<file path="config.mk">
export PLATFORM = ihp-sg13g2
export DESIGN_NAME = mdu
export DESIGN_NICKNAME = d
export VERILOG_FILES = /design/src/rtl/mdu_pkg.sv /design/src/rtl/mdu_div_step.sv /design/src/rtl/mdu.sv
export SDC_FILE = /design/constraint.sdc
export NUM_CORES = 1
export LEC_CHECK = 0
export ABC_AREA = 0
export ABC_CLOCK_PERIOD_IN_PS = 4500
export BUFFER_PORTS_ARGS = -buffer_cell sg13g2_buf_2
export CAP_MARGIN = 15
export CORE_MARGIN = 25
export CORE_UTILIZATION = 62
export DETAILED_ROUTE_END_ITERATION = 8
export HOLD_SLACK_MARGIN = 0.1
export PLACE_DENSITY = 0.83
export SKIP_LAST_GASP = 1
export SYNTH_ARGS = -nofsm -noshare
export SYNTH_HDL_FRONTEND = slang
export SYNTH_SLANG_ARGS = --single-unit
export TNS_END_PERCENT = 30
</file>
<file path="constraint.sdc">
create_clock -name clk -period 4.5 [get_ports clk]
set_clock_uncertainty 0.05 [all_clocks]
set_input_delay 0.675 -clock clk [delete_from_list [all_inputs] [get_ports clk]]
set_output_delay 0.675 -clock clk [all_outputs]
set_load 0.01 [all_outputs]
</file>
<file path="src/rtl/mdu_pkg.sv">
// mdu_pkg: shared types for the iterative multiply/divide unit.
//   mdu_op_t    - RV32M funct3 operation encodings (MDU_MUL .. MDU_REMU)
//   mdu_state_t - control FSM states (IDLE, BUSY, DONE)
//   mdu_cnt_w() - iteration counter width for a given operand width
// Optional divider datapath is selected in mdu.sv by the MDU_DIV_EN macro.
package mdu_pkg;

    typedef enum logic [2:0] {
        MDU_MUL    = 3'd0,
        MDU_MULH   = 3'd1,
        MDU_MULHSU = 3'd2,
        MDU_MULHU  = 3'd3,
        MDU_DIV    = 3'd4,
        MDU_DIVU   = 3'd5,
        MDU_REM    = 3'd6,
        MDU_REMU   = 3'd7
    } mdu_op_t;

    typedef enum logic [1:0] {
        IDLE = 2'd0,
        BUSY = 2'd1,
        DONE = 2'd2
    } mdu_state_t;

    // Counter runs BITSIZE-1 down to 0, so $clog2(BITSIZE) bits suffice.
    function automatic int mdu_cnt_w(input int bitsize);
        return $clog2(bitsize);
    endfunction

endpackage

</file>
<file path="src/rtl/mdu_div_step.sv">
// mdu_div_step: one combinational restoring-division iteration on magnitudes.
//   rem_i [BITSIZE:0]   partial remainder in
//   quo_i [BITSIZE-1:0] quotient/dividend shift register in (MSB is next dividend bit)
//   div_i [BITSIZE-1:0] divisor magnitude
//   rem_o, quo_o        updated remainder and quotient
// Only instantiated when MDU_DIV_EN is defined.
module mdu_div_step #(
    parameter int BITSIZE = 32
) (
    input  logic [BITSIZE:0]   rem_i,
    input  logic [BITSIZE-1:0] quo_i,
    input  logic [BITSIZE-1:0] div_i,
    output logic [BITSIZE:0]   rem_o,
    output logic [BITSIZE-1:0] quo_o
);

    logic [BITSIZE+1:0] shifted_s;
    logic [BITSIZE+1:0] diff_s;
    logic               ge_s;

    // Trial subtraction one bit wider than the shifted remainder so that the
    // MSB is a true borrow (shifted value is always below 2^(BITSIZE+1)).
    assign shifted_s = {rem_i, quo_i[BITSIZE-1]};
    assign diff_s    = shifted_s - {2'b00, div_i};
    assign ge_s      = ~diff_s[BITSIZE+1];
    assign rem_o     = ge_s ? diff_s[BITSIZE:0] : shifted_s[BITSIZE:0];
    assign quo_o     = {quo_i[BITSIZE-2:0], ge_s};

endmodule

</file>
<file path="src/rtl/mdu.sv">
// mdu: iterative RV32M multiply/divide unit with valid/ready handshakes.
//   clk, rst_i (sync, active-high), flush_i (abort, drops result)
//   valid_i/ready_o  operand handshake; operation_i = funct3, A_i = rs1, B_i = rs2
//   valid_o/ready_i  result handshake; R_o result; div_zero_o flags divide by zero
// Multiply: radix-2 shift-add on magnitudes, BITSIZE iterations.
// Divide: restoring on magnitudes, BITSIZE iterations, with single-cycle
// fast paths for divide-by-zero and signed overflow.
// Macro MDU_DIV_EN: when undefined there is no divider; ops 4-7 complete in
// one cycle with R_o=0 and div_zero_o=0.
module mdu
    import mdu_pkg::*;
#(
    parameter int BITSIZE = 32
) (
    input  logic               clk,
    input  logic               rst_i,
    input  logic               flush_i,
    input  logic               valid_i,
    output logic               ready_o,
    input  logic [2:0]         operation_i,
    input  logic [BITSIZE-1:0] A_i,
    input  logic [BITSIZE-1:0] B_i,
    output logic               valid_o,
    input  logic               ready_i,
    output logic [BITSIZE-1:0] R_o,
    output logic               div_zero_o
);

    localparam int CNT_W = mdu_cnt_w(BITSIZE);
    localparam logic [BITSIZE-1:0] ZERO_W = {BITSIZE{1'b0}};

    mdu_state_t             state_q, state_d;
    logic [CNT_W-1:0]       cnt_q, cnt_d;
    mdu_op_t                op_q, op_d;
    logic                   neg_q, neg_d;
    logic [BITSIZE-1:0]     mag_q, mag_d;      // multiplicand or divisor magnitude
    logic [2*BITSIZE-1:0]   acc_q, acc_d;      // product, or quotient in low half
    logic                   ready_q, ready_d;
    logic                   valid_q, valid_d;
    logic [BITSIZE-1:0]     r_q, r_d;
    logic                   dz_q, dz_d;

    mdu_op_t                op_in_s;
    logic                   a_signed_s, b_signed_s, a_neg_s, b_neg_s;
    logic [BITSIZE-1:0]     a_mag_s, b_mag_s;
    logic [BITSIZE:0]       sum_s;
    logic [2*BITSIZE-1:0]   mul_next_s, prod_s;
    logic [BITSIZE-1:0]     mul_res_s, fin_res_s;

    // Operand signedness and magnitudes for the incoming operation.
    assign op_in_s    = mdu_op_t'(operation_i);
    assign a_signed_s = (op_in_s != MDU_MULHU) && (op_in_s != MDU_DIVU) && (op_in_s != MDU_REMU);
    assign b_signed_s = (op_in_s == MDU_MUL) || (op_in_s == MDU_MULH) ||
                        (op_in_s == MDU_DIV) || (op_in_s == MDU_REM);
    assign a_neg_s    = a_signed_s & A_i[BITSIZE-1];
    assign b_neg_s    = b_signed_s & B_i[BITSIZE-1];
    assign a_mag_s    = a_neg_s ? (ZERO_W - A_i) : A_i;
    assign b_mag_s    = b_neg_s ? (ZERO_W - B_i) : B_i;

    // Shift-add step: the multiplier sits in the low half and is consumed LSB first.
    assign sum_s      = {1'b0, acc_q[2*BITSIZE-1:BITSIZE]} +
                        (acc_q[0] ? {1'b0, mag_q} : {(BITSIZE+1){1'b0}});
    assign mul_next_s = {sum_s, acc_q[BITSIZE-1:1]};
    assign prod_s     = neg_q ? ({(2*BITSIZE){1'b0}} - mul_next_s) : mul_next_s;
    assign mul_res_s  = (op_q == MDU_MUL) ? prod_s[BITSIZE-1:0] : prod_s[2*BITSIZE-1:BITSIZE];

`ifdef MDU_DIV_EN
    logic [BITSIZE:0]   rem_q, rem_d;
    logic [BITSIZE:0]   rem_step_s;
    logic [BITSIZE-1:0] quo_step_s, quo_fix_s, rem_fix_s, div_res_s;
    logic               min_s, is_sdiv_s;

    mdu_div_step #(
        .BITSIZE (BITSIZE)
    ) u_div_step (
        .rem_i (rem_q),
        .quo_i (acc_q[BITSIZE-1:0]),
        .div_i (mag_q),
        .rem_o (rem_step_s),
        .quo_o (quo_step_s)
    );

    assign quo_fix_s = neg_q ? (ZERO_W - quo_step_s) : quo_step_s;
    assign rem_fix_s = neg_q ? (ZERO_W - rem_step_s[BITSIZE-1:0]) : rem_step_s[BITSIZE-1:0];
    assign div_res_s = ((op_q == MDU_DIV) || (op_q == MDU_DIVU)) ? quo_fix_s : rem_fix_s;
    assign fin_res_s = op_q[2] ? div_res_s : mul_res_s;
    assign min_s     = (A_i == {1'b1, {(BITSIZE-1){1'b0}}});
    assign is_sdiv_s = (op_in_s == MDU_DIV) || (op_in_s == MDU_REM);
`else
    assign fin_res_s = mul_res_s;
`endif

    // Next-state, datapath and registered-output computation.
    always_comb begin
        state_d = state_q;
        cnt_d   = cnt_q;
        op_d    = op_q;
        neg_d   = neg_q;
        mag_d   = mag_q;
        acc_d   = acc_q;
        r_d     = r_q;
        dz_d    = dz_q;
`ifdef MDU_DIV_EN
        rem_d   = rem_q;
`endif
        case (state_q)
            IDLE: begin
                if (valid_i) begin
                    op_d  = op_in_s;
                    cnt_d = CNT_W'(BITSIZE - 1);
                    dz_d  = 1'b0;
                    if (!op_in_s[2]) begin
                        neg_d   = a_neg_s ^ b_neg_s;
                        mag_d   = a_mag_s;
                        acc_d   = {ZERO_W, b_mag_s};
                        state_d = BUSY;
                    end else begin
`ifdef MDU_DIV_EN
                        // Remainder follows the dividend sign, quotient the XOR.
                        neg_d = ((op_in_s == MDU_REM) || (op_in_s == MDU_REMU)) ?
                                a_neg_s : (a_neg_s ^ b_neg_s);
                        mag_d = b_mag_s;
                        acc_d = {ZERO_W, a_mag_s};
                        rem_d = {(BITSIZE+1){1'b0}};
                        if (B_i == ZERO_W) begin
                            state_d = DONE;
                            dz_d    = 1'b1;
                            r_d     = ((op_in_s == MDU_DIV) || (op_in_s == MDU_DIVU)) ?
                                      {BITSIZE{1'b1}} : A_i;
                        end else if (is_sdiv_s && min_s && (B_i == {BITSIZE{1'b1}})) begin
                            state_d = DONE;
                            r_d     = (op_in_s == MDU_DIV) ? A_i : ZERO_W;
                        end else begin
                            state_d = BUSY;
                        end
`else
                        state_d = DONE;
                        r_d     = ZERO_W;
`endif
                    end
                end else begin
                    state_d = IDLE;
                end
            end
            BUSY: begin
                cnt_d = cnt_q - CNT_W'(1);
`ifdef MDU_DIV_EN
                if (op_q[2]) begin
                    acc_d = {ZERO_W, quo_step_s};
                    rem_d = rem_step_s;
                end else begin
                    acc_d = mul_next_s;
                end
`else
                acc_d = mul_next_s;
`endif
                if (cnt_q == {CNT_W{1'b0}}) begin
                    state_d = DONE;
                    r_d     = fin_res_s;
                end else begin
                    state_d = BUSY;
                end
            end
            DONE: begin
                if (ready_i) begin
                    state_d = IDLE;
                end else begin
                    state_d = DONE;
                end
            end
            default: begin
                state_d = IDLE;
            end
        endcase

        if (flush_i) begin
            state_d = IDLE;
        end else begin
            state_d = state_d;
        end

        ready_d = (state_d == IDLE);
        valid_d = (state_d == DONE);
    end

    // State and datapath registers with synchronous reset.
    always_ff @(posedge clk) begin
        if (rst_i) begin
            state_q <= IDLE;
            cnt_q   <= {CNT_W{1'b0}};
            op_q    <= MDU_MUL;
            neg_q   <= 1'b0;
            mag_q   <= ZERO_W;
            acc_q   <= {(2*BITSIZE){1'b0}};
            ready_q <= 1'b1;
            valid_q <= 1'b0;
            r_q     <= ZERO_W;
            dz_q    <= 1'b0;
`ifdef MDU_DIV_EN
            rem_q   <= {(BITSIZE+1){1'b0}};
`endif
        end else begin
            state_q <= state_d;
            cnt_q   <= cnt_d;
            op_q    <= op_d;
            neg_q   <= neg_d;
            mag_q   <= mag_d;
            acc_q   <= acc_d;
            ready_q <= ready_d;
            valid_q <= valid_d;
            r_q     <= r_d;
            dz_q    <= dz_d;
`ifdef MDU_DIV_EN
            rem_q   <= rem_d;
`endif
        end
    end

    assign ready_o    = ready_q;
    assign valid_o    = valid_q;
    assign R_o        = r_q;
    assign div_zero_o = dz_q;

endmodule

</file>
<file path="ihp-sg13g2_excerpts/config.mk">
# From ihp-sg13g2/config.mk (excerpt)
# The design's config.mk overrides what is set with ?=.
export DONT_USE_CELLS += \
sg13g2_lgcp_1 \
sg13g2_sighold \
sg13g2_slgcp_1 \
sg13g2_dfrbp_2
export IO_PLACER_V ?= Metal2
export IO_PLACER_H ?= Metal3
export CORE_MARGIN ?= 17.5
export PLACE_DENSITY ?= 0.65
export MIN_ROUTING_LAYER    ?= Metal2
export MAX_ROUTING_LAYER    ?= Metal5
</file>
<file path="ihp-sg13g2_excerpts/tech.lef">
# From ihp-sg13g2/lef/sg13g2_tech.lef (excerpt)
LAYER Metal2
  TYPE ROUTING ;
  DIRECTION VERTICAL ;
  PITCH 0.48 ;
  WIDTH 0.20 ;
END Metal2
LAYER Metal3
  TYPE ROUTING ;
  DIRECTION HORIZONTAL ;
  PITCH 0.42 ;
  WIDTH 0.20 ;
END Metal3
LAYER Metal4
  TYPE ROUTING ;
  DIRECTION VERTICAL ;
  PITCH 0.48 ;
  WIDTH 0.20 ;
END Metal4
LAYER Metal5
  TYPE ROUTING ;
  DIRECTION HORIZONTAL ;
  PITCH 0.42 ;
  WIDTH 0.20 ;
END Metal5
# From ihp-sg13g2/lef/sg13g2_stdcell.lef (excerpt)
SITE CoreSite
  CLASS CORE ;
  SIZE 0.48 BY 3.78 ;
END CoreSite
</file>
<file path="ihp-sg13g2_excerpts/setRC.tcl">
# From ihp-sg13g2/setRC.tcl (excerpt)
# Resistance in kohm and capacitance in pF, per um of wire. Final timing uses extracted values instead.
set_layer_rc -layer Metal2 -resistance 2.53519E-03 -capacitance 1.69121E-04
set_layer_rc -layer Metal3 -resistance 1.54329E-03 -capacitance 1.82832E-04
set_layer_rc -layer Metal4 -resistance 6.31424E-04 -capacitance 1.66454E-04
set_layer_rc -layer Metal5 -resistance 6.84051E-04 -capacitance 8.57431E-05
set_wire_rc -signal -resistance 2.07259E-03 -capacitance 1.73072E-04
set_wire_rc -clock -resistance 2.48603E-03 -capacitance 1.44812E-04
</file>
<file path="ihp-sg13g2_excerpts/cells.lib">
/* Excerpt of the cell library that the flow read, with its values unchanged. It holds, for a
   selection of cell families, the type with the most total area after synthesis (run 1). It also
   covers part of the worst setup path after layout (run 1). Delay tables are given for some arcs of
   that path, cut to the rows and columns near its slews and loads. Of an arc's conditions, only
   those that set its delay on the path are kept. The other tables are samples, cut to their first
   index points. Other cells, attributes and tables are omitted. */
/* ihp-sg13g2/lib/sg13g2_stdcell_typ_1p20V_25C.lib */
library (sg13g2_stdcell_typ_1p20V_25C) {
  delay_model : table_lookup;
  capacitive_load_unit (1,pf);
  leakage_power_unit : "1pW";
  time_unit : "1ns";
  voltage_unit : "1V";
  nom_temperature : 25;
  nom_voltage : 1.2;
  operating_conditions (sg13g2_stdcell_typ_1p20V_25C) {
    process : 1;
    temperature : 25;
    voltage : 1.2;
  }
  power_lut_template (POWER_7x7ds1) {
    variable_1 : input_transition_time;
    variable_2 : total_output_net_capacitance;
  }
  lu_table_template (TIMING_DELAY_7x7ds1) {
    variable_1 : input_net_transition;
    variable_2 : total_output_net_capacitance;
  }
  power_lut_template (passive_POWER_7x1ds1) {
    variable_1 : input_transition_time;
  }
  cell (sg13g2_buf_1) {
    area : 7.2576;
    cell_leakage_power : 110.317;
    pin (X) {
      direction : "output";
      function : "A";
    }
    pin (A) {
      direction : "input";
      capacitance : 0.00226339;
    }
  }
  cell (sg13g2_dfrbpq_1) {
    area : 48.9888;
    cell_leakage_power : 510.516;
    pin (Q) {
      direction : "output";
      function : "IQ";
    }
    pin (CLK) {
      direction : "input";
      capacitance : 0.00276968;
      internal_power () {
        rise_power (passive_POWER_7x1ds1) {
          index_1 ("0.0186, 0.0966, 0.174");
          values ( \
            "0.0110468, 0.0106605, 0.0106869" \
          );
        }
      }
    }
    pin (D) {
      direction : "input";
      capacitance : 0.00141962;
    }
    pin (RESET_B) {
      direction : "input";
      capacitance : 0.00508666;
    }
    ff (IQ,IQN) {
      clear : "RESET_B'";
      clocked_on : "CLK";
      next_state : "D";
    }
  }
  cell (sg13g2_mux2_1) {
    area : 18.144;
    pin (X) {
      direction : "output";
      function : "(!S*A0)+(S*A1)";
      timing () {
        related_pin : "S";
        timing_sense : negative_unate;
        timing_type : combinational;
        when : "(A0 * !A1)";
        cell_fall (TIMING_DELAY_7x7ds1) {
          index_1 ("0.0186, 0.0966, 0.174");
          index_2 ("0.001, 0.0234");
          values ( \
            "0.138607, 0.204684", \
            "0.171992, 0.237997", \
            "0.193266, 0.259153" \
          );
        }
      }
    }
    pin (A0) {
      direction : "input";
      capacitance : 0.00278055;
    }
    pin (A1) {
      direction : "input";
      capacitance : 0.00288461;
    }
    pin (S) {
      direction : "input";
      capacitance : 0.00505031;
    }
  }
  cell (sg13g2_nand3b_1) {
    area : 12.7008;
    pin (Y) {
      direction : "output";
      function : "!(!A_N*B*C)";
      timing () {
        related_pin : "C";
        timing_sense : negative_unate;
        timing_type : combinational;
        cell_fall (TIMING_DELAY_7x7ds1) {
          index_1 ("0.174, 0.3294, 0.6408");
          index_2 ("0.001, 0.0234");
          values ( \
            "0.10193, 0.253028", \
            "0.125252, 0.297875", \
            "0.156048, 0.372453" \
          );
        }
      }
    }
    pin (A_N) {
      direction : "input";
      capacitance : 0.00222256;
    }
    pin (B) {
      direction : "input";
      capacitance : 0.00297309;
    }
    pin (C) {
      direction : "input";
      capacitance : 0.00298984;
    }
  }
  cell (sg13g2_nor2_1) {
    area : 7.2576;
    cell_leakage_power : 82.9235;
    pin (Y) {
      direction : "output";
      function : "!(A+B)";
      internal_power () {
        related_pin : "B";
        rise_power (POWER_7x7ds1) {
          index_1 ("0.0186, 0.0966, 0.174");
          index_2 ("0.001, 0.0234");
          values ( \
            "0.00214703, 0.00254861", \
            "0.00206685, 0.00230515", \
            "0.00221496, 0.00228389" \
          );
        }
      }
    }
    pin (A) {
      direction : "input";
      capacitance : 0.00304068;
    }
    pin (B) {
      direction : "input";
      capacitance : 0.00291906;
    }
  }
  cell (sg13g2_nor3_1) {
    area : 9.072;
    pin (Y) {
      direction : "output";
      function : "!(A+B+C)";
      timing () {
        related_pin : "A";
        timing_sense : negative_unate;
        timing_type : combinational;
        cell_fall (TIMING_DELAY_7x7ds1) {
          index_1 ("0.174, 0.3294, 0.6408");
          index_2 ("0.001, 0.0234");
          values ( \
            "0.0774816, 0.161785", \
            "0.102843, 0.216692", \
            "0.136892, 0.296937" \
          );
        }
      }
    }
    pin (A) {
      direction : "input";
      capacitance : 0.00301098;
    }
    pin (B) {
      direction : "input";
      capacitance : 0.00302226;
    }
    pin (C) {
      direction : "input";
      capacitance : 0.00289876;
    }
  }
  cell (sg13g2_or4_1) {
    area : 14.5152;
    pin (X) {
      direction : "output";
      function : "(A+B+C+D)";
      timing () {
        related_pin : "B";
        timing_sense : positive_unate;
        timing_type : combinational;
        cell_fall (TIMING_DELAY_7x7ds1) {
          index_1 ("0.0966, 0.174");
          index_2 ("0.001, 0.0234, 0.039");
          values ( \
            "0.207851, 0.294941, 0.336359", \
            "0.227657, 0.315357, 0.35701" \
          );
        }
      }
    }
    pin (A) {
      direction : "input";
      capacitance : 0.00258785;
    }
    pin (B) {
      direction : "input";
      capacitance : 0.00249715;
    }
    pin (C) {
      direction : "input";
      capacitance : 0.00246439;
    }
    pin (D) {
      direction : "input";
      capacitance : 0.00238229;
    }
  }
  cell (sg13g2_xnor2_1) {
    area : 14.5152;
    cell_leakage_power : 194.767;
    pin (Y) {
      direction : "output";
      function : "!(A^B)";
    }
    pin (A) {
      direction : "input";
      capacitance : 0.00562179;
    }
    pin (B) {
      direction : "input";
      capacitance : 0.00508831;
    }
  }
}
</file>
## Word-level counts from Yosys, hierarchy flattened

Index checks and enable logic that the tools add are counted.

- Add/subtract/negate cells: 5
- Equal/unequal tests: 13
- Muxes and demuxes: 20
- Bitwise operators: 4
- Reduce and logical (&&, ||, !) cells: 16

Operator list:

| cell | count |
|---|---|
| 32-bit 2-to-1 mux | 7 |
| 64-bit 2-to-1 mux | 3 |
| 64-bit one-hot mux with 2 select lines | 1 |
| 32-bit one-hot mux with 2 select lines | 1 |
| 1-bit by 32-bit subtractor with 32-bit output (first input constant) | 2 |
| 1-bit by 64-bit subtractor with 64-bit output (first input constant) | 1 |
| 32-bit by 32-bit adder with 33-bit output | 1 |
| 2-bit 2-to-1 mux | 5 |
| 5-bit one-hot mux with 2 select lines | 1 |
| 2-bit != test (second input constant) | 4 |
| 3-bit == test (second input constant) | 2 |
| 3-bit logical NOT | 2 |
| 3-bit != test (second input constant) | 2 |
| 2-bit one-hot mux with 3 select lines | 1 |
| 3-bit AND reduction | 2 |
| 5-bit logical NOT | 1 |
| 5-bit 2-to-1 mux | 1 |
| 5-bit by 1-bit subtractor with 5-bit output (second input constant) | 1 |
| 2-bit == test (second input constant) | 2 |
| 2-bit logical NOT | 2 |
| 2-bit AND reduction | 2 |
| 4-bit AND reduction | 1 |
| 3-bit by 1-bit == test with 1-bit output (second input constant) | 1 |
| 1-bit logical OR | 3 |
| 7 further kinds | 9 |

- Flip-flop bits (word level): 141
- Input port bits: 72
- Word-level logic and storage cells: 67

## Depth between registers and ports, before layout

Gate-level depths: netlist (run 1).

- Word-level depth: 9
- Depth in mapped cells: 24

## Least setup slack after synthesis (run 1)

Ideal clock, no wire load.

- Kind: reg-to-reg
- From: reg acc_q[1]
- To: reg r_q[30] (netlist: R_o[30])
- Data arrival time: 3.086 ns
- Data required time: 4.333 ns
- Path slack: 1.247 ns
- Stages on the path, launching flop included: 25
- Buffers on the path: 9
- Clock period less this slack: 3.253 ns
- Path through: dfrbpq_1 -> buf_8 -> or3_1 -> buf_4 -> or4_1 -> buf_2 -> or4_1 -> buf_4 -> or4_1 -> nor4_2 -> nand3_1 -> buf_4 -> or4_1 -> buf_4 -> or4_1 -> buf_4 -> or3_2 -> nor2b_2 -> buf_8 -> nand4_1 -> buf_4 -> or4_1 -> mux2_1 -> nor4_2 -> a21o_1

- Longest elaborated chain between the ends: 5

Ends and longest elaborated chain:

| element | RTL line | source |
|---|---|---|
| start: declaration | mdu.sv:37 | `logic [2*BITSIZE-1:0] acc_q, acc_d;` |
| start signal: assignment | mdu.sv:194 | `acc_q <= {(2*BITSIZE){1'b0}};` |
| 1-bit by 64-bit subtractor with 64-bit output | mdu.sv:64 | `assign prod_s = neg_q ? ({(2*BITSIZE){1'b0}} - mul_next_s) : mul_next_s;` |
| 64-bit 2-to-1 mux | mdu.sv:64 |  |
| 32-bit 2-to-1 mux | mdu.sv:65 | `assign mul_res_s = (op_q == MDU_MUL) ? prod_s[BITSIZE-1:0] : prod_s[2*BITSIZE-1:BITSIZE];` |
| 32-bit 2-to-1 mux | mdu.sv:157 | `if (cnt_q == {CNT_W{1'b0}}) begin` |
| 32-bit one-hot mux with 2 select lines | mdu.sv:106 | `case (state_q)` |
| end signal: assignment | mdu.sv:211 | `r_q <= r_d;` |
| end: declaration | mdu.sv:40 | `logic [BITSIZE-1:0] r_q, r_d;` |

Every way passes these cells. The select of a mux whose other input is x is not followed.
A chain may end at the register's enable or synchronous reset.

## Worst setup path in the final report (run 1)

- From: reg acc_q[0]
- To: reg r_q[30] (netlist: R_o[30])

- Longest elaborated chain between the ends: 7

Ends and longest elaborated chain:

| element | RTL line | source |
|---|---|---|
| 32-bit 2-to-1 mux (*) | mdu.sv:62 | `(acc_q[0] ? {1'b0, mag_q} : {(BITSIZE+1){1'b0}});` |
| 32-bit by 32-bit adder with 33-bit output (*) | mdu.sv:61 | `assign sum_s = {1'b0, acc_q[2*BITSIZE-1:BITSIZE]} +` |
| 1-bit by 64-bit subtractor with 64-bit output | mdu.sv:64 |  |
| 64-bit 2-to-1 mux (*) | mdu.sv:64 |  |
| 32-bit 2-to-1 mux (*) | mdu.sv:65 |  |
| 32-bit 2-to-1 mux (*) | mdu.sv:157 |  |
| 32-bit one-hot mux with 2 select lines (*) | mdu.sv:106 |  |

Mark *: on every way between the ends. The rest lies on a longest branch, timed or not. The select of a mux whose other input is x is not followed.

## The excerpt's cells in the synthesized netlist (run 1)

Cells by type:

| cell | count | area of all instances (um^2) |
|---|---|---|
| dfrbpq_1 | 140 | 6858.4 |
| nor2_1 | 305 | 2213.6 |
| xnor2_1 | 109 | 1582.2 |
| buf_1 | 181 | 1313.6 |
| nor3_1 | 96 | 870.9 |
| or4_1 | 15 | 217.7 |
| nand3b_1 | 10 | 127.0 |
| mux2_1 | 5 | 90.7 |
| types not in the excerpt (31) | 988 | 9627.8 |
| total | 1849 | 22901.9 |

## Slew, load and delay along the final worst setup path (run 1)

With extracted wires. A load is pins plus wire; the timer also models wire resistance, so a delay can differ from the table's value at that load.

- Kind: reg-to-reg
- Launch clock arrival: 0.3706 ns

Arcs:

| cell | timing arc | transitions | input wire delay (ns) | input slew (ns) | output load (pF) | cell delay (ns) |
|---|---|---|---|---|---|---|
| dfrbpq_1 | CLK->Q | rise->rise | 0.0000 | 0.0229 | 0.0315 | 0.2460 |
| buf_1 | A->X | rise->rise | 0.0005 | 0.1334 | 0.0262 | 0.1670 |
| buf_1 | A->X | rise->rise | 0.0002 | 0.1131 | 0.0371 | 0.1918 |
| buf_1 | A->X | rise->rise | 0.0004 | 0.1566 | 0.0294 | 0.1823 |
| buf_1 | A->X | rise->rise | 0.0005 | 0.1260 | 0.0347 | 0.1888 |
| buf_1 | A->X | rise->rise | 0.0004 | 0.1472 | 0.0244 | 0.1660 |
| o21ai_1 | B1->Y | rise->fall | 0.0004 | 0.1063 | 0.0040 | 0.0684 |
| a221oi_1 | A2->Y | fall->rise | 0.0000 | 0.0565 | 0.0322 | 0.4106 |
| nor3_1 | A->Y | rise->fall | 0.0004 | 0.4512 | 0.0042 | 0.1347 |
| or4_1 | B->X | fall->fall | 0.0000 | 0.0980 | 0.0054 | 0.2251 |
| a221oi_1 | C1->Y | fall->rise | 0.0000 | 0.0483 | 0.0202 | 0.2159 |
| nand3b_1 | C->Y | rise->fall | 0.0003 | 0.3071 | 0.0042 | 0.1463 |
| o21ai_1 | A2->Y | fall->rise | 0.0000 | 0.0852 | 0.0121 | 0.1642 |
| o21ai_1 | A2->Y | rise->fall | 0.0001 | 0.1534 | 0.0039 | 0.0872 |
| a22oi_1 | B1->Y | fall->rise | 0.0000 | 0.0603 | 0.0074 | 0.1120 |
| xnor2_1 | B->Y | rise->rise | 0.0001 | 0.1028 | 0.0234 | 0.2187 |
| or4_1 | D->X | rise->rise | 0.0002 | 0.2201 | 0.0110 | 0.1588 |
| mux2_1 | S->X | rise->fall | 0.0001 | 0.0598 | 0.0068 | 0.1732 |
| nor4_2 | A->Y | fall->rise | 0.0001 | 0.0449 | 0.0053 | 0.1459 |
| a21o_1 | B1->X | rise->rise | 0.0001 | 0.1236 | 0.0018 | 0.0970 |

- Data arrival time: 3.8741 ns
- Data required time: 4.7056 ns
- Path slack: 0.8315 ns

==> reports/results.tsv, run 1 <==
metric	value	unit
hold_slack	0.236	ns
routed_via_density	6.39	
grt_first_pass_wirelength	80.7	mm
internal_power_component	0.00301	W
synth_area_leaders	dfrbpq_1 (30%), nor2_1 (9.7%), xnor2_1 (6.9%)	
layout_cell_share_with_drive_strength_beyond_1	0.0805	
post-cts-setup-buffers	0	
total_of_warnings_raised_by_yosys	1	
timing.setup.tns	0	ns
clk_pin_slew_worst_paths	0.03	ns
die_width	242	µm
number_of_max_fanout_violations_in_the_final_report	1	
routed_wl	51.3	mm
cts_num_sinks	140	
seq_area_frac_synth	0.299	
hpwlAfterDp	41.2	mm
groute.usage.overall	0.114	
slew_headroom	0.744	
overall_overflow_remaining_after_global_route	0	
clockRootBuffer	buf_8	
count_of_state_elements_after_synthesis	140	
yosys.cell_types.count	39	
failing_checks	max-fanout violations	
grt_antenna_before_repair	0	
worst-slew-pin-transition	0.641	ns
post-route-min-period	3.67	ns
metal4_wirelength	3.09	mm
critPathCaptureType	flop	
grt_start_max_net_pins	17	
num_tap_cells	0	
cts_repair_resize_count	0	
drv.max_cap_violation_count	0	
final-seq-area	0.00686	mm²
timing.final.crit_share	0.815	
power.clock.fraction	0.398	
finish.net_count	2111	
slew_violations	0	
floorplan.initialDensity	0.633	
class_of_the_tightest_hold_or_removal_check	reg2reg	
ys_dominant_reg_cell	dfrbpq_1	
finalHoldViolations	0	
multi_input_comb_area	0.0136	mm²
fp-row-count	50	
req_time_crit_path	4.71	ns
peakVddDrop	5950	µV
clk_latency	0.37	ns
syn2layout_area_growth	10.8	%
clock.fmax	273	MHz
port_buffers	105	
sw_pwr	0.000861	W
number_of_global_route_vias_before_repair	12529	
hold_bufs_at_cts	0	
core-area	0.0362	mm²
dr_total_vias	13089	
route.detailed.drc	0	
antenna_violating_nets_post_route	0	
yosys.area.top_type_share	0.299	
syn_area	0.0229	mm²
net_sw_frac	0.222	
finalSetupViolations	0	
crit_path_start	acc_q[0]	
antennaDiodeCount	0	
timing.critical_path.from_type	flop	
detail_route.wl_per_cell	25.0	µm
synthTopCellsByCount	nor2_1 (305), buf_1 (181), nand2_1 (158)	
hp-start	R_o[22]	
metal3_layer_wire_length_in_the_routed_design	22.2	mm
arrival	3.87	ns
leakagePower	797	nW
htreeDepth	5	
boundaryPins	107	
syn_area_per_cell	12.4	µm²
dieArea	0.0587	mm²
power.total	0.00387	W
cts_made_buffers	49	
criticalPathCategory	reg2reg	
path_max_fanout	8	
dieHeight	242	µm
detailed_routing_iteration_count_for_the_pre_antenna_repair_pass	5	
synth_top_cell_by_area	dfrbpq_1	
clock_tree_from_tritoncts	built	
grt_setup_unrepaired	no	
wirelength_metal2	25.8	mm
r2r_start	acc_q[0]	
num-fill-cells	1850	
post-synth-top-count-cell	nor2_1	
syn-instance-count	1849	
run_status	finished, violations left	
p_per_area	153	mW/mm²
dr.first_iter.drc_count	1107	
p_seq_frac	0.468	
place.gp.congestion	0.541	
cts_buffer_depth	3	
p_comb_frac	0.134	
## cell type report
cell class	count	share of cell area
inverter	62	0.0134
tie	141	0.0403
sequential	140	0.270
multi-input combinational	1402	0.537
clock buffer	49	0.0593
clock inverter	12	0.00257
timing repair buffer	243	0.0770
## power groups by stage
stage	clock (W)	sequential, W	combinational [W]
4_1_cts	0.00154	0.00181	0.000506
3_3_place_gp	0	0.00182	0.000485
6_report	0.00154	0.00181	0.000517
5_1_grt	0.00160	0.00182	0.000572
3_5_place_dp	0	0.00183	0.000502
2_1_floorplan	0	0.00178	0.000430
## stage by stage
stage | cell area, µm² | instances | worst slack, ns | utilization
floorplan | 23900 | 1988 | 1.25 | -
global placement | 23800 | 1988 | 1.05 | 0.658
detailed placement | 23800 | 1988 | 0.959 | 0.658
CTS | 25400 | 2049 | 0.945 | 0.701
global route | 25400 | 2049 | 0.551 | 0.701
finish | 25400 | 2049 | 0.831 | 0.701
## worst max-delay path: stages (launching register included)
cell      delay (ns)
dfrbpq_1        0.25
buf_1           0.17
buf_1           0.19
buf_1           0.18
buf_1           0.19
buf_1           0.17
o21ai_1         0.07
a221oi_1        0.41
nor3_1          0.13
or4_1           0.23
a221oi_1        0.22
nand3b_1        0.15
o21ai_1         0.16
o21ai_1         0.09
a22oi_1         0.11
xnor2_1         0.22
or4_1           0.16
mux2_1          0.17
nor4_2          0.15
a21o_1          0.10
## routing by layer
layer | vias up | global-route usage | share of wire
Metal1 | 6554 | - | -
Metal2 | 5913 | 0.291 | 0.50
Metal3 | 605 | 0.176 | 0.43
Metal4 | 17 | 0.00253 | 0.060
Metal5 | - | 0 | 0.0029
## final timing paths
path	to	slack (ns)	cells after the start
setup / recovery	R_o[30]	0.83	19
hold / removal	R_o[22]	0.24	2
setup reg to reg	R_o[30]	0.83	19
hold reg to reg	R_o[22]	0.24	2
## logic make-up (layout without fill, tap and decap cells)
logic type             after synthesis  in the layout  share of synthesized area
flip-flops                         140            140                      0.299
multiplexers                         7              7                    0.00729
AO/OA/AOI/OAI                      413            413                      0.179
other                                2            141                   0.000634
AND/OR/NAND/NOR                    817            817                      0.304
XOR/XNOR                           165            165                      0.105
buffers and inverters              305            366                      0.105
## flip-flops by register name, indices dropped and copies added, names as in the netlist
name / cells
op_q: 3
state_q: 2
acc_q: 64
neg_q: 1
mag_q: 32
ready_o: 1
cnt_q: 5
R_o: 32
## cell usage in the layout (no fill, tap or decap), types with 81 or more instances in the layout
cell type	netlist	layout
tiehi	1	140
o21ai_1	144	144
nor3_1	96	96
xnor2_1	109	109
a21oi_1	141	141
dfrbpq_1	140	140
buf_1	181	138
nor2_1	305	305
nand2_1	158	158
buf_2	39	105
a22oi_1	81	81
Power figures use the tool's default switching activity.
==> run 2, diff against run 1 <==
Settings changed: ABC_AREA 0 to 1, ABC_CLOCK_PERIOD_IN_PS 4500 to 3800, CORE_UTILIZATION 62 to 61.
Clock period 4.5 ns to 3.8 ns, I/O delays scaled along.
==> run 2 against run 1 <==
Compared with the run above: the run still ends with max-fanout violations unresolved; combinational power shrank 5.0%; total power increased by 14%; utilization is 5.9 points higher; critical path depth up 21; final area fell by 12%; critical endpoint unchanged.
==> reports/results.tsv, run 2 <==
metric	value	unit
post-synth-top-count-cell	nand2_1	
most_common_library_cell_in_the_layout_ignoring_fill_and_taps	nand2_1	
grt_first_pass_wirelength	61.9	mm
antennaDiodeCount	0	
drv.max_cap_violation_count	0	
area_of_all_placed_cells_without_fillers	0.0224	mm²
clk_pin_slew_worst_paths	0.03	ns
finalNonFillerCells	1836	
count_of_state_elements_after_synthesis	140	
metal3_layer_wire_length_in_the_routed_design	15.1	mm
peakVddDrop	5320	µV
registers.top_by_ff_count	acc_q	
slew_headroom	0.792	
dr_total_vias	10537	
routed_via_density	5.74	
number_of_max_fanout_violations_in_the_final_report	1	
dr.first_iter.drc_count	643	
seq_area_frac_synth	0.373	
fp-row-count	45	
core-area	0.0295	mm²
port_buffers	105	
overall_overflow_remaining_after_global_route	0	
number_of_global_route_vias_before_repair	9891	
grt_start_max_net_pins	17	
syn2layout_area_growth	21.7	%
detailed_routing_iteration_count_for_the_pre_antenna_repair_pass	5	
synthTopCellsByCount	nand2_1 (232), a21oi_1 (221), o21ai_1 (171)	
worst_path_max_delay_cell	dfrbpq_2	
syn-instance-count	1470	
cell_area_placed	0.0206	mm²
grt_antenna_before_repair	0	
hpwlAfterDp	31.4	mm
wirelength_metal2	22.5	mm
num-fill-cells	1425	
ys_dominant_reg_cell	dfrbpq_1	
p_per_area	196	mW/mm²
synth_top_cell_by_area	dfrbpq_1	
die_width	224	µm
clk_latency	0.37	ns
metal4_wirelength	1.95	mm
groute.usage.overall	0.102	
timing.critical_path.from_type	flop	
post-route-min-period	3.69	ns
dp_cells	1746	
total_of_warnings_raised_by_yosys	1	
mostFrequentLayoutCells	nand2_1 (231), a21oi_1 (221), o21ai_1 (171), inv_1 (164)	
cts_made_buffers	49	
finish.net_count	1898	
largest_reg_flops	64	
timing.final.crit_share	0.970	
grt_setup_unrepaired	yes	
class_of_the_tightest_hold_or_removal_check	reg2reg	
boundaryPins	107	
floorplan.initialDensity	0.625	
criticalPathCategory	reg2reg	
critPathCaptureType	flop	
timing.setup.tns	0	ns
cts_num_sinks	140	
leakagePower	555	nW
worst-slew-pin-transition	0.521	ns
arrival	3.88	ns
clock_tree_from_tritoncts	built	
cts_buffer_depth	3	
finalSetupViolations	0	
yosys.cell_types.count	31	
hold_slack	0.252	ns
route.detailed.drc	0	
failing_checks	max-fanout violations	
layout_cell_share_with_drive_strength_beyond_1	0.108	
run_status	finished, violations left	
finalHoldViolations	0	
synth_area_leaders	dfrbpq_1 (37%), a21oi_1 (11%), nand2_1 (9.1%)	
slew_violations	0	
timing.critical_path.slowest_cell_delay	0.19	ns
clockRootBuffer	buf_8	
req_time_crit_path	3.99	ns
place.gp.congestion	0.519	
htreeDepth	5	
dieHeight	224	µm
detail_route.wl_per_cell	21.5	µm
yosys.area.top_type_share	0.373	
syn_area	0.0184	mm²
path_max_fanout	5	
dieArea	0.0501	mm²
clock.fmax	271	MHz
antenna_violating_nets_post_route	0	
num_tap_cells	0	
routed_wl	39.6	mm
syn_area_per_cell	12.5	µm²
==> run 2: power breakdown <==
part	internal [W]	switching, W	total (W)
Clock	0.00126	0.000552	0.00181
Sequential	0.00207	0.0000329	0.00210
Combinational	0.000179	0.000311	0.000491
==> run 2: final timing paths <==
path                            startpoint   endpoint  slack [ns]  cells past startpoint
worst min-delay path             acc_q[55]  acc_q[55]        0.25                      2
worst min register to register   acc_q[55]  acc_q[55]        0.25                      2
worst max register to register    acc_q[2]    R_o[30]        0.11                     40
worst max-delay path              acc_q[2]    R_o[30]        0.11                     40
==> run 2: cell type report <==
class / count / area (µm²) / share of cell area
clock buffer: 49 / 1500 / 0.0671
clock inverter: 12 / 65.3 / 0.00291
inverter: 155 / 849 / 0.0379
multi-input combinational: 1090 / 10100 / 0.450
sequential: 140 / 6860 / 0.306
tie: 141 / 1020 / 0.0457
timing repair buffer: 249 / 2020 / 0.0904
==> run 2: metrics by stage <==
step / util / worst slack [ns] / total power (W)
after floorplan: - / 0.409 / 0.00243
after global placement: 0.699 / 0.0578 / 0.00256
after detailed placement: 0.699 / -0.0737 / 0.00257
after CTS: 0.752 / 0.0228 / 0.00438
after global routing: 0.760 / -0.208 / 0.00455
final: 0.760 / 0.113 / 0.00440
==> run 2: cells by family after synthesis <==
group           share of synthesized area
other cells                      0.000788
compound gates                      0.215
flops                               0.373
simple gates                        0.246
buf+inv                            0.0797
xor+xnor                           0.0859
==> run 2: timing repair <==
item / 4_1_cts / 5_1_grt
hold buffers: 0 / 0
gates resized for setup: 0 / 9
hold endpoints to repair: 0 / 0
endpoints found under the setup margin: 0 / 13
setup buffers: 0 / 29
==> run 2: layer usage <==
layer | GRT usage | vias up | part of all wire
Metal5 | 0 | - | 0
Metal4 | 0.00258 | 0 | 0.049
Metal3 | 0.142 | 351 | 0.38
Metal2 | 0.279 | 4676 | 0.57
Metal1 | - | 5510 | -
==> run 2: critical path, delay by kind of cell, from the launching register on <==
kind,cells,cell delay [ns]
buf+inv,3,0.20
simple gates,35,2.94
compound gates,2,0.17
flops,1,0.19
==> run 3, diff against run 2 <==
Settings changed: BUFFER_PORTS_ARGS -buffer_cell sg13g2_buf_2 to default, CORE_UTILIZATION 61 to 64, CTS_CLUSTER_DIAMETER from default to 150, DONT_BUFFER_PORTS from default to 1, PLACE_DENSITY 0.83 to 0.82.
==> run 3 against run 2 <==
Compared with the run above: the run still ends with max-fanout violations unresolved; clock power is essentially flat; count of clock-buffer cells in the layout unchanged; utilization rose by 0.15 points; largest power group unchanged; cell count shrank 6.0%; register-to-register slack better by 0.02 ns; sequential power is essentially flat; via count shrank 3.5%; critical path depth fell by 3.
==> reports/results.tsv, run 3 (synthesis gave the netlist of run 2 again) <==
metric	value	unit
run_status	finished, violations left	
failing_checks	max-fanout violations	
timing.critical_path.from_type	flop	
timing.final.crit_share	0.966	
most_common_library_cell_in_the_layout_ignoring_fill_and_taps	nand2_1	
routed_wl	38.2	mm
clk_pin_slew_worst_paths	0.03	ns
worst_slack	0.131	ns
arrival	3.87	ns
critical_path.most_common_cell	nor2_2	
req_time_crit_path	4.00	ns
slew_violations	0	
die_width	220	µm
floorplan.initialDensity	0.655	
path_max_fanout	5	
num_tap_cells	0	
critical_path_buf_inv_count	3	
post-route-min-period	3.67	ns
overall_overflow_remaining_after_global_route	0	
worst_path_max_delay_cell	dfrbpq_2	
critical_path.top_delay_family	simple AND/OR/NAND/NOR gates	
cts_num_sinks	140	
grt_first_pass_wirelength	60.4	mm
fp-row-count	44	
hpwlAfterDp	29.6	mm
port_buffers	0	
timing.critical_path.slowest_cell_delay	0.20	ns
class_of_the_tightest_hold_or_removal_check	in2reg	
worst-slew-pin-transition	0.596	ns
timing.setup.tns	0	ns
finalSetupViolations	0	
clk_latency	0.37	ns
cts_made_buffers	49	
number_of_max_fanout_violations_in_the_final_report	1	
detail_route.wl_per_cell	22.2	µm
peakVddDrop	6870	µV
htreeDepth	5	
leakagePower	517	nW
clockRootBuffer	buf_8	
dp_cells	1626	
registers.top_by_ff_count	acc_q	
dr.first_iter.drc_count	643	
multi_input_comb_area	0.0101	mm²
antennaDiodeCount	0	
p_per_area	203	mW/mm²
routed_via_density	5.89	
number_of_global_route_vias_before_repair	9517	
finalHoldViolations	0	
critPathCaptureType	flop	
layout_cell_share_with_drive_strength_beyond_1	0.0551	
hold_bufs_at_cts	0	
cts_buffer_depth	3	
hold_slack	0.213	ns
groute.usage.overall	0.105	
detailed_routing_iteration_count_for_the_pre_antenna_repair_pass	4	
place.gp.congestion	0.508	
mostFrequentLayoutCells	nand2_1 (230), a21oi_1 (221), o21ai_1 (171), inv_1 (163), tiehi (140)	
clock_tree_from_tritoncts	built	
antenna_violating_nets_post_route	0	
boundaryPins	107	
dieArea	0.0482	mm²
core-area	0.0281	mm²
route.detailed.drc	0	
grt_start_max_net_pins	103	
grt_setup_unrepaired	yes	
grt_antenna_before_repair	0	
num-fill-cells	1344	
placement.setup.worst_slack	0.0243	ns
syn2layout_area_growth	16.3	%
slew_headroom	0.762	
drv.max_cap_violation_count	0	
finalNonFillerCells	1725	
clock.fmax	273	MHz
dieHeight	220	µm
criticalPathCategory	reg2reg	
final-seq-area	0.00686	mm²
largest_reg_flops	64	
finish.net_count	1787	
dr_total_vias	10167	
run 3: cell count changes in the layout (fill, tap and decap cells not counted), sizes merged:
cell and delta:
buf -111
run 3: repair_timing:
action                     in CTS  in global routing
setup buffers                   0                 38
setup endpoints to repair       0                  9
gates resized for setup         0                 11
run 3: path summary, 6_finish.rpt:
check / startpoint / endpoint / slack [ns] / cells past startpoint
max reg2reg: acc_q[1] / R_o[28] / 0.13 / 37
max: acc_q[1] / R_o[28] / 0.13 / 37
min reg2reg: acc_q[6] / acc_q[6] / 0.25 / 2
min: rst_i / R_o[15] / 0.21 / 1
run 3: where the power goes:
part | switching [W] | internal [W] | total (W)
clock | 0.000542 | 0.00126 | 0.00180
sequential | 0.0000313 | 0.00207 | 0.00210
combinational | 0.000290 | 0.000159 | 0.000449
total | 0.000863 | 0.00349 | 0.00435
run 3: through the flow:
stage          instance area, µm²  utilization  total power, W
4_1_cts                     21100        0.751         0.00433
5_1_grt                     21400        0.762         0.00450
3_3_place_gp                19500        0.695         0.00252
6_report                    21400        0.762         0.00435
2_1_floorplan               19400            -         0.00243
3_5_place_dp                19500        0.695         0.00253
run 3: per-layer routing:
metal | wire length, µm | part of all wire | up-vias | track usage
Metal1 | - | - | 5299 | -
Metal3 | 14800 | 0.39 | 359 | 0.149
Metal2 | 21300 | 0.56 | 4507 | 0.286
Metal4 | 2130 | 0.056 | 2 | 0.00192
Metal5 | 4 | 0.00010 | - | 0
run 3: cell type report:
cell class                 count  share of cell area
clock buffer                  49              0.0703
clock inverter                12             0.00305
inverter                     155              0.0397
multi-input combinational   1090               0.471
sequential                   140               0.321
tie                          141              0.0478
timing repair buffer         138              0.0472
